===== config.mk =====
export PLATFORM = asap7
export DESIGN_NAME = pipeline_stall_controller
export DESIGN_NICKNAME = d
export VERILOG_FILES = /design/src/rtl/pipeline_stall_controller.sv
export SDC_FILE = /design/constraint.sdc
export NUM_CORES = 1
export LEC_CHECK = 0
export ABC_AREA = 1
export BUFFER_PORTS_ARGS = -buffer_cell BUFx4_ASAP7_75t_R
export CAP_MARGIN = 40
export CORE_ASPECT_RATIO = 1.75
export CORE_UTILIZATION = 45
export CORNER = TC
export CTS_CLUSTER_SIZE = 40
export DETAILED_ROUTE_END_ITERATION = 7
export HOLD_SLACK_MARGIN = 6.0
export PLACE_DENSITY = 0.82
export SYNTH_ARGS = -nofsm -noshare
export SYNTH_HDL_FRONTEND = slang
export SYNTH_SLANG_ARGS = --single-unit
export TNS_END_PERCENT = 100

===== constraint.sdc =====
# times in ps, capacitances in fF
create_clock -name clk -period 1019 [get_ports clk]
set_clock_uncertainty 15 [all_clocks]
set_input_delay 254.75 -clock clk [delete_from_list [all_inputs] [get_ports clk]]
set_output_delay 254.75 -clock clk [all_outputs]
set_load 3 [all_outputs]

===== src/rtl/pipeline_stall_controller.sv =====
// pipeline_stall_controller: load-use/branch/dmem stall sequencing and registered forwarding selects; STALL_PERF_COUNT_EN builds the stall_cycles counter
module pipeline_stall_controller #(
  parameter int FLUSH_CYCLES = 1,
  parameter int MEM_TIMEOUT  = 255
) (
  input  logic        clk,
  input  logic        reset,
  input  logic [4:0]  id_rs1_addr,
  input  logic [4:0]  id_rs2_addr,
  input  logic        id_uses_rs1,
  input  logic        id_uses_rs2,
  input  logic [4:0]  ex_rd_addr,
  input  logic        ex_reg_write,
  input  logic        ex_mem_read,
  input  logic [4:0]  mem_rd_addr,
  input  logic        mem_reg_write,
  input  logic        branch_taken_ex,
  input  logic        dmem_req,
  input  logic        dmem_ready,
  output logic        pc_stall,
  output logic        if_id_stall,
  output logic        id_ex_bubble,
  output logic        if_id_flush,
  output logic        ex_mem_stall,
  output logic        mem_wb_stall,
  output logic [1:0]  fwd_a_sel,
  output logic [1:0]  fwd_b_sel,
  output logic        mem_timeout,
  output logic [15:0] stall_cycles
);
  typedef enum logic [1:0] {RUN, FLUSH, MEM_WAIT} state_t;
  localparam logic [1:0]  FRELOAD = 2'(FLUSH_CYCLES - 1);
  localparam logic [15:0] TO_MAX  = 16'(MEM_TIMEOUT);
  state_t      state_q, state_d, ret_q, eff;
  logic [1:0]  fcnt_q, fcnt_d;
  logic [15:0] to_cnt_q, to_cnt_d;
  logic        mem_timeout_q;
  logic [1:0]  fwd_a_q, fwd_b_q, fwd_a_d, fwd_b_d;
  logic        mem_wait, load_use, flush, lu_stall, bubble;
  always_comb begin
    mem_wait = dmem_req && !dmem_ready;
    eff      = (state_q == MEM_WAIT) ? ret_q : state_q;
    load_use = ex_mem_read && ex_reg_write && ex_rd_addr != 5'd0 &&
               ((id_uses_rs1 && id_rs1_addr == ex_rd_addr) || (id_uses_rs2 && id_rs2_addr == ex_rd_addr));
    flush    = !mem_wait && (eff == FLUSH || branch_taken_ex);
    lu_stall = !mem_wait && eff == RUN && !branch_taken_ex && load_use;
    bubble   = flush || lu_stall;
    fcnt_d   = mem_wait ? fcnt_q : !flush ? 2'd0 : branch_taken_ex ? FRELOAD : fcnt_q - 2'd1;
    state_d  = mem_wait ? MEM_WAIT : (fcnt_d != 2'd0) ? FLUSH : RUN;
    to_cnt_d = !mem_wait ? 16'd0 : (to_cnt_q == TO_MAX) ? to_cnt_q : to_cnt_q + 16'd1;
    fwd_a_d  = (ex_reg_write && ex_rd_addr != 5'd0 && ex_rd_addr == id_rs1_addr) ? 2'b01 :
               (mem_reg_write && mem_rd_addr != 5'd0 && mem_rd_addr == id_rs1_addr) ? 2'b10 : 2'b00;
    fwd_b_d  = (ex_reg_write && ex_rd_addr != 5'd0 && ex_rd_addr == id_rs2_addr) ? 2'b01 :
               (mem_reg_write && mem_rd_addr != 5'd0 && mem_rd_addr == id_rs2_addr) ? 2'b10 : 2'b00;
  end
  // reset forces every hazard output low even while it is asserted
  assign pc_stall     = !reset && (mem_wait || lu_stall);
  assign if_id_stall  = !reset && (mem_wait || lu_stall);
  assign ex_mem_stall = !reset && mem_wait;
  assign mem_wb_stall = !reset && mem_wait;
  assign id_ex_bubble = !reset && bubble;
  assign if_id_flush  = !reset && flush;
  assign fwd_a_sel    = fwd_a_q;
  assign fwd_b_sel    = fwd_b_q;
  assign mem_timeout  = mem_timeout_q;
  always_ff @(posedge clk) begin
    if (reset) begin
      state_q       <= RUN;
      ret_q         <= RUN;
      fcnt_q        <= 2'd0;
      to_cnt_q      <= 16'd0;
      mem_timeout_q <= 1'b0;
      fwd_a_q       <= 2'b00;
      fwd_b_q       <= 2'b00;
    end else begin
      state_q       <= state_d;
      ret_q         <= eff;
      fcnt_q        <= fcnt_d;
      to_cnt_q      <= to_cnt_d;
      mem_timeout_q <= mem_timeout_q || to_cnt_d == TO_MAX;
      fwd_a_q       <= mem_wait ? fwd_a_q : bubble ? 2'b00 : fwd_a_d;
      fwd_b_q       <= mem_wait ? fwd_b_q : bubble ? 2'b00 : fwd_b_d;
    end
  end
`ifdef STALL_PERF_COUNT_EN
  logic [15:0] perf_q;
  always_ff @(posedge clk) begin
    if (reset) perf_q <= 16'd0;
    else if ((pc_stall || if_id_flush) && perf_q != 16'hFFFF) perf_q <= perf_q + 16'd1;
  end
  assign stall_cycles = perf_q;
`else
  assign stall_cycles = 16'd0;
`endif
endmodule

==> impl_metrics.tcl, run 1 <==
set metrics [dict create \
    h-tree-depth 1 \
    grt_overflow 0 \
    yosysWarnings 1 \
    vdd_drop_max_mv 0.548 \
    synthArstFlopShare 0 \
    synth_area_leader_cell "DFFHQNx1" \
    syn_inst 273 \
    yosys.cell_count.top_type "NOR2x1" \
    dpl.hpwl_um 527 \
    critPathCaptureType "output port" \
    grt_setup_unrepaired "no" \
    cts_max_path_buffers 2 \
    cts_sinks 27 \
    slew_violations 0 \
    relSlewSlack 0.687 \
    synthTopCellsByArea "DFFHQNx1, NOR2x1, NAND2x1, XOR2x2, AND2x2" \
    critPathTopFamily "simple AND/OR/NAND/NOR gates" \
    finalPower_w 0.0000672 \
    synthFlopType "DFFHQNx1" \
    drive_gt1_frac 0.350 \
    grt_pass1_vias 2279 \
    power_density_nw_per_um2 1800 \
    clk_latency_ps 56 \
    n_antenna_cell 0 \
    setup_tns_ps 0 \
    wl_per_cell_um 1.50 \
    crit_chain "BUFx4, INVx1, NOR2x2, INVx3, AND4x1, NAND2x1, OAI21x1, AND2x2, BUFx4" \
    fmax_mhz 1300 \
    clockRootBuffer "BUFx4" \
    die_w_um 8.31 \
    leakagePower_nw 31.6 \
    track_usage 0.0715 \
    ys_top_cells_by_count "NOR2x1, INVx1, NAND2x1" \
    fin_crit_sh 0.758 \
    firstDrtPassIters 2 \
    cts_made_buffers 3 \
    ios 57 \
    arrival_ps 502 \
    coreArea_um2 67.7 \
    grt_pass1_wl_um 965 \
    io_buffers 40 \
    gp_congestion 0.610 \
    start_util 0.464 \
    crit_buf_inv 4 \
    layout_min_cycle_time_ps 772 \
    die_h_um 13.0 \
    required_ps 749 \
    cts_setup_buffers 0 \
    dieArea_um2 108 \
    cts-resized-gates 0 \
    netlist.area_leader.share 0.251 \
    grt_max_degree 17 \
    cts_hold_buf 0 \
    yosysSeqAreaShare 0.251 \
    max_stage_delay_ps 39 \
    report.final.hold_viol_count 0 \
    hold_class "register to register" \
    cts_tree "built" \
    crit_type "input pin to output port" \
    yosysUniqueCellTypes 28 \
    cap_violations 0 \
    via_per_inst 5.36 \
    nNetsFinal 342 \
    clkTransAtPathRegs_ps 27 \
    fp-row-count 40 \
    synthToLayoutAreaGrowth_pct 19.1 \
    cp_slowest_cell "AND4x1" \
    drt_iter0_drc 12 \
    critical_path.most_common_cell "BUFx4" \
    syn_area_um2 31.4 \
    antenna_left 0 \
    status "finished, final reports clean" \
    via_count 2097 \
    synth_area_per_cell_um2 0.115 \
    cp-start-kind "input pin" \
    setup_viol 0 \
    synth-seq-cells 27 \
    drcViolationCount 0 \
    fill_cells 367 \
    routed_wl_um 586 \
    path_max_fanout 13 \
    worst_pin_slew_ps 100 \
]
## area by class of cell
| cell class | count | area [um^2] | area share |
|---|---|---|---|
| Clock buffer | 4 | 0.510 | 0.0137 |
| Inverter | 31 | 1.39 | 0.0371 |
| Multi-Input combinational cell | 193 | 20.5 | 0.548 |
| Sequential cell | 27 | 7.87 | 0.211 |
| Tap cell | 80 | 2.33 | 0.0624 |
| Tie cell | 16 | 0.700 | 0.0187 |
| Timing Repair Buffer | 40 | 4.08 | 0.109 |
## logic make-up (layout without fill, tap and decap cells)
| kind of cell | count (synthesis) | count (layout) | synth area share |
|---|---|---|---|
| AO/OA/AOI/OAI | 44 | 44 | 0.162 |
| flip-flops | 27 | 27 | 0.251 |
| AND/OR/NAND/NOR | 125 | 125 | 0.368 |
| XOR/XNOR | 24 | 24 | 0.123 |
| buffers and inverters | 52 | 75 | 0.0943 |
| other | 1 | 16 | 0.00139 |
## registers in the layout, indices dropped and copies added (netlist names)
signal and cells:
fcnt_q 2, fwd_a_sel 2, fwd_b_sel 2, mem_timeout 1, ret_q 2, state_q 2, to_cnt_q 16
## layout by cell type (no fill, tap or decap)
master,Yosys,final
AND2x2,25,25
AND3x1,4,4
AND4x1,3,3
AO21x1,6,6
AOI211x1,1,1
AOI21x1,15,15
AOI22x1,1,1
BUFx10,0,1
BUFx4,0,43
DFFHQNx1,27,27
INVx1,30,30
INVx3,1,1
NAND2x1,28,28
NAND2x2,3,3
NOR2x1,47,47
NOR2x2,4,4
NOR3x1,2,2
OA21x2,6,6
OA22x2,1,1
OAI21x1,11,11
OAI22x1,3,3
OR2x2,2,2
OR3x1,5,5
OR4x1,2,2
TIELOx1,1,16
XNOR2x2,9,9
XOR2x1,1,1
XOR2x2,14,14
## worst reg2reg max path, delay by kind of cell, from the launching register on
kind / cells / stage delay [ps]
flip-flops: 1 / 79
XOR/XNOR: 1 / 34
AO/OA/AOI/OAI: 1 / 10
AND/OR/NAND/NOR: 8 / 174
## per-layer routing
layer / global-route usage / up-vias / share of wire / wire (um)
M2: 0.102 / 1070 / 0.28 / 162
M3: 0.176 / 93 / 0.57 / 336
M7: 0 / - / 0 / 0
M6: 0 / 0 / 0 / 0
M5: 0.0338 / 0 / 0.063 / 37
M1: - / 894 / - / -
M4: 0.0326 / 40 / 0.085 / 50
## stage by stage
stage	cell area [um^2]	std cells	hold WS (ps)	utilization	setup slack, ps
5_1_grt	37.4	391	39.3	0.553	238
3_3_place_gp	36.9	387	38.0	0.545	249
2_1_floorplan	32.0	288	36.2	-	290
4_1_cts	37.4	391	38.3	0.553	247
6_report	37.4	391	37.9	0.553	247
3_5_place_dp	36.9	387	38.4	0.545	247
## where the power goes
part	total (W)	internal (W)	switching (W)	leakage (nW)
sequential	0.0000321	0.0000317	0.000000367	5.93
clock	0.0000191	0.00000949	0.00000958	0.665
combinational	0.0000161	0.00000834	0.00000772	25.1
total	0.0000672	0.0000495	0.0000177	31.6
## path summary, 6_finish.rpt
path	from	to	cells after the start	slack, ps
setup / recovery	dmem_req	id_ex_bubble	9	247
hold / removal	mem_timeout	mem_timeout	1	38
setup reg to reg	to_cnt_q[0]	mem_timeout	10	703
hold reg to reg	mem_timeout	mem_timeout	1	38
Note: power is estimated with default switching activity, not from simulation.
==> run 2, diff against run 1 <==
PLACE_DENSITY = 0.84   (was 0.82)
clock period = 681 ps   (was 1019 ps; I/O delays follow)
==> run 2 against run 1 <==
Compared with the run above: sequential share of layout area is 0.074 points higher; first-iteration DRC count rose to 2.5 times the previous value; via count grew 2.3%; register-to-register slack worse by 340 ps; final cell count is the same; clock power rose by 21%; utilization decreased by 0.19 points; die area unchanged; sequential power rose by 50%; non-clock buffer count is the same; combinational power is 50% higher.
==> impl_metrics.tcl, run 2 (synthesis gave the netlist of run 1 again) <==
set metrics [dict create \
    dieArea_um2 108 \
    slew_violations 0 \
    clockRootBuffer "BUFx4" \
    switchingPower_w 0.0000259 \
    mostFrequentLayoutCell "NOR2x1" \
    fp-row-count 40 \
    start_util 0.464 \
    coreArea_um2 67.7 \
    h-tree-depth 1 \
    ios 57 \
    fin_crit_sh 0.891 \
    cap_violations 0 \
    synthToLayoutAreaGrowth_pct 18.7 \
    clk_latency_ps 55 \
    fmax_mhz 1650 \
    drt_iter0_drc 30 \
    cts_sinks 27 \
    cts_tree "built" \
    startpoint "dmem_req" \
    p_int_w 0.0000694 \
    cts_max_path_buffers 2 \
    status "finished, final reports clean" \
    cts_hold_buf 0 \
    cts_setup_buffers 0 \
    nNetsFinal 342 \
    grt_overflow 0 \
    dp.cells 387 \
    power_density_nw_per_um2 2560 \
    arrival_ps 421 \
    drive_gt1_frac 0.350 \
    critPathCaptureType "output port" \
    cts-resized-gates 0 \
    io_buffers 40 \
    dpl.hpwl_um 519 \
    vdd_drop_max_mv 1.01 \
    layout_common_cells "NOR2x1, BUFx4, INVx1, NAND2x1, DFFHQNx1" \
    leakagePower_nw 31.4 \
    power.share.clock 0.244 \
    report.final.hold_viol_count 0 \
    layout_min_cycle_time_ps 607 \
    antenna_left 0 \
    crit_type "input pin to output port" \
    drcViolationCount 0 \
    path_max_fanout 13 \
    cts_made_buffers 3 \
    n_antenna_cell 0 \
    grt_max_degree 17 \
    die_w_um 8.31 \
    relSlewSlack 0.682 \
    grt_pass1_vias 2183 \
    r2r_slack_ps 366 \
    grt_setup_unrepaired "no" \
    setup_viol 0 \
    via_per_inst 5.49 \
    wl_per_cell_um 1.50 \
    setup_tns_ps 0 \
    worst_pin_slew_ps 102 \
    min_from "fwd_a_sel[0]" \
    routed_wl_um 585 \
    via_count 2146 \
    grt_pass1_wl_um 924 \
    reg2reg_from "to_cnt_q[0]" \
    required_ps 496 \
    track_usage 0.0678 \
    power_frac_seq 0.503 \
    firstDrtPassIters 2 \
    clkTransAtPathRegs_ps 27 \
    swShare 0.271 \
    die_h_um 13.0 \
    stdcell_count 391 \
    top_register "to_cnt_q" \
    hold_class "register to register" \
    cp-start-kind "input pin" \
    combPwrFrac 0.253 \
    largest_reg_flops 16 \
    gp_congestion 0.584 \
]
## run 2: changes by cell type in the layout (fill, tap and decap cells not counted)
| cell | before | now |
|---|---|---|
| BUFx2 | 0 | 1 |
| BUFx10 | 1 | 0 |
## run 2: per-stage QoR
stage	power, W	utilization	setup WS, ps	hold slack (ps)	area (um^2)
floorplan	0.0000679	-	121	36.2	32.0
global placement	0.0000739	0.545	80.1	38.6	36.9
detailed placement	0.0000741	0.545	77.0	37.5	36.9
CTS	0.0000958	0.551	75.9	38.0	37.3
global route	0.0000980	0.551	67.5	39.4	37.3
finish	0.0000953	0.551	74.4	38.1	37.3
## run 2: worst max-delay path: stages
cell and delay, ps:
BUFx4 22, INVx1 14, NOR2x2 30, INVx3 36
AND4x1 39, NAND2x1 15, OAI21x1 33, AND2x2 30
BUFx4 26
## run 2: metal layers
metal / vias to the layer above / GRT usage / wire, um
M4: 29 / 0.0311 / 52
M3: 91 / 0.171 / 341
M7: - / 0 / 0
M6: 0 / 0 / 0
M5: 0 / 0.0215 / 26
M2: 1132 / 0.102 / 164
M1: 894 / - / -
## run 2: cell type report
class,instances,area (um^2)
inverters,31,1.39
clock buffers,4,0.379
well taps,80,2.33
tie cells,16,0.700
repair buffers,40,4.08
multi-input cells,193,20.5
fillers,372,30.4
flip-flops and latches,27,7.87
## run 2: final timing paths
path,endpoint,cells past startpoint
setup / recovery,id_ex_bubble,9
hold / removal,fwd_a_sel[0],1
setup reg to reg,mem_timeout,10
hold reg to reg,fwd_a_sel[0],1
## run 2: power groups by stage
stage / registers, W / clock network [W] / logic [W]
floorplan: 0.0000500 / 0 / 0.0000179
global placement: 0.0000500 / 0 / 0.0000238
detailed placement: 0.0000500 / 0 / 0.0000241
CTS: 0.0000480 / 0.0000237 / 0.0000241
global route: 0.0000480 / 0.0000250 / 0.0000250
finish: 0.0000480 / 0.0000232 / 0.0000241
==> run 3, diff against run 2 <==
--- a/config.mk
+++ b/config.mk
@@ -17,2 +17,3 @@
 export PLACE_DENSITY = 0.84
+export REMOVE_ABC_BUFFERS = 1
 export SYNTH_ARGS = -nofsm -noshare
==> constraint.sdc (replaced) <==
# times in ps, capacitances in fF
create_clock -name clk -period 681 [get_ports clk]
set_clock_uncertainty 15 [all_clocks]
set_input_delay 102.15 -clock clk [delete_from_list [all_inputs] [get_ports clk]]
set_output_delay 102.15 -clock clk [all_outputs]
set_load 3 [all_outputs]
==> run 3 against run 2 <==
Compared with the run above: fmax increased by 29%; global-route usage increased by 0.49 points; sequential power about the same; register-to-register slack improved by 2 ps; final cell count unchanged; critical endpoint unchanged; largest cell class unchanged; largest power group unchanged.
==> impl_metrics.tcl, run 3 (synthesis gave the netlist of run 1 again) <==
set metrics [dict create \
    synthToLayoutAreaGrowth_pct 19.1 \
    io_buffers 40 \
    cts_made_buffers 3 \
    switchingPower_w 0.0000267 \
    critPathCaptureType "output port" \
    wl_per_cell_um 1.54 \
    cts_max_path_buffers 2 \
    leakagePower_nw 31.6 \
    start_util 0.464 \
    cap_violations 0 \
    status "finished, final reports clean" \
    fmax_mhz 2130 \
    top_register "to_cnt_q" \
    required_ps 564 \
    wl_m4_um 51 \
    coreArea_um2 67.7 \
    largest_reg_flops 16 \
    antenna_left 0 \
    dieArea_um2 108 \
    hold_class "register to register" \
    combPwrFrac 0.240 \
    crit_type "input pin to output port" \
    drive_gt1_frac 0.350 \
    gp_congestion 0.617 \
    via_count 2125 \
    die_h_um 13.0 \
    arrival_ps 353 \
    worst_pin_slew_ps 105 \
    whs_ps 37.5 \
    swShare 0.265 \
    cts_setup_buffers 0 \
    clockRootBuffer "BUFx4" \
    route.m3.wl_um 358 \
    drcViolationCount 0 \
    power_density_nw_per_um2 2700 \
    grt_max_degree 17 \
    routed_wl_um 604 \
    grt_pass1_wl_um 968 \
    die_w_um 8.31 \
    wl_m2_um 159 \
    cts-resized-gates 0 \
    grt_overflow 0 \
    dpl.hpwl_um 538 \
    power_frac_seq 0.476 \
    n_antenna_cell 0 \
    h-tree-depth 1 \
    relSlewSlack 0.673 \
    vdd_drop_max_mv 1.11 \
    setup_tns_ps 0 \
    mostFrequentLayoutCell "NOR2x1" \
    track_usage 0.0727 \
    power.share.clock 0.285 \
    cts_tree "built" \
    fp-row-count 40 \
    cp-start-kind "input pin" \
    utilization 0.553 \
    p_int_w 0.0000741 \
    firstDrtPassIters 2 \
    via_per_inst 5.43 \
    clk_latency_ps 57 \
    setup_viol 0 \
    finalPower_w 0.000101 \
    layout_min_cycle_time_ps 470 \
    drt_iter0_drc 19 \
    grt_setup_unrepaired "no" \
    cts_sinks 27 \
    report.final.hold_viol_count 0 \
    layout_common_cells "NOR2x1, BUFx4, INVx1, NAND2x1, DFFHQNx1" \
    slew_violations 0 \
    cts_hold_buf 0 \
    grt_pass1_vias 2213 \
    path_max_fanout 13 \
    fin_crit_sh 0.690 \
    clkTransAtPathRegs_ps 31 \
    ios 57 \
    nNetsFinal 342 \
]
run 3: changes by cell type in the layout (fill, tap and decap cells not counted):
cell    change
BUFx10      +1
BUFx2       -1
run 3: area by class of cell:
cell class | instances | area (um^2)
Sequential cell | 27 | 7.87
Fill cell | 378 | 30.3
Multi-Input combinational cell | 193 | 20.5
Tap cell | 80 | 2.33
Clock buffer | 4 | 0.510
Tie cell | 16 | 0.700
Timing Repair Buffer | 40 | 4.08
Inverter | 31 | 1.39
run 3: worst max-delay path, cell delays in order:
cell and delay, ps:
BUFx4 22, INVx1 14, NOR2x2 30, INVx3 36, AND4x1 39, NAND2x1 15
OAI21x1 33, AND2x2 30, BUFx4 26
run 3: path summary, 6_finish.rpt:
kind,from,end,slack [ps],cells past startpoint
setup / recovery,dmem_req,id_ex_bubble,211,9
hold / removal,mem_timeout,mem_timeout,38,1
setup reg to reg,to_cnt_q[0],mem_timeout,369,10
hold reg to reg,mem_timeout,mem_timeout,38,1
run 3: layer usage:
layer | track usage | vias to the layer above | share of wire
M2 | 0.106 | 1101 | 0.26
M3 | 0.181 | 97 | 0.59
M5 | 0.0314 | 0 | 0.058
M1 | - | 895 | -
M4 | 0.0307 | 32 | 0.084
M7 | 0 | - | 0
M6 | 0 | 0 | 0
run 3: stage by stage:
step           cell area [um^2]  cells  setup WS, ps
4_1_cts                    37.4    391           213
3_5_place_dp               36.9    387           214
3_3_place_gp               36.9    387           216
6_report                   37.4    391           211
5_1_grt                    37.4    391           201
2_1_floorplan              30.5    267           276
run 3: power groups by stage:
stage	sequential [W]	clock (W)	combinational, W
2_1_floorplan	0.0000500	0	0.0000156
5_1_grt	0.0000480	0.0000296	0.0000252
3_5_place_dp	0.0000501	0	0.0000241
3_3_place_gp	0.0000500	0	0.0000239
6_report	0.0000480	0.0000287	0.0000242
4_1_cts	0.0000480	0.0000287	0.0000242
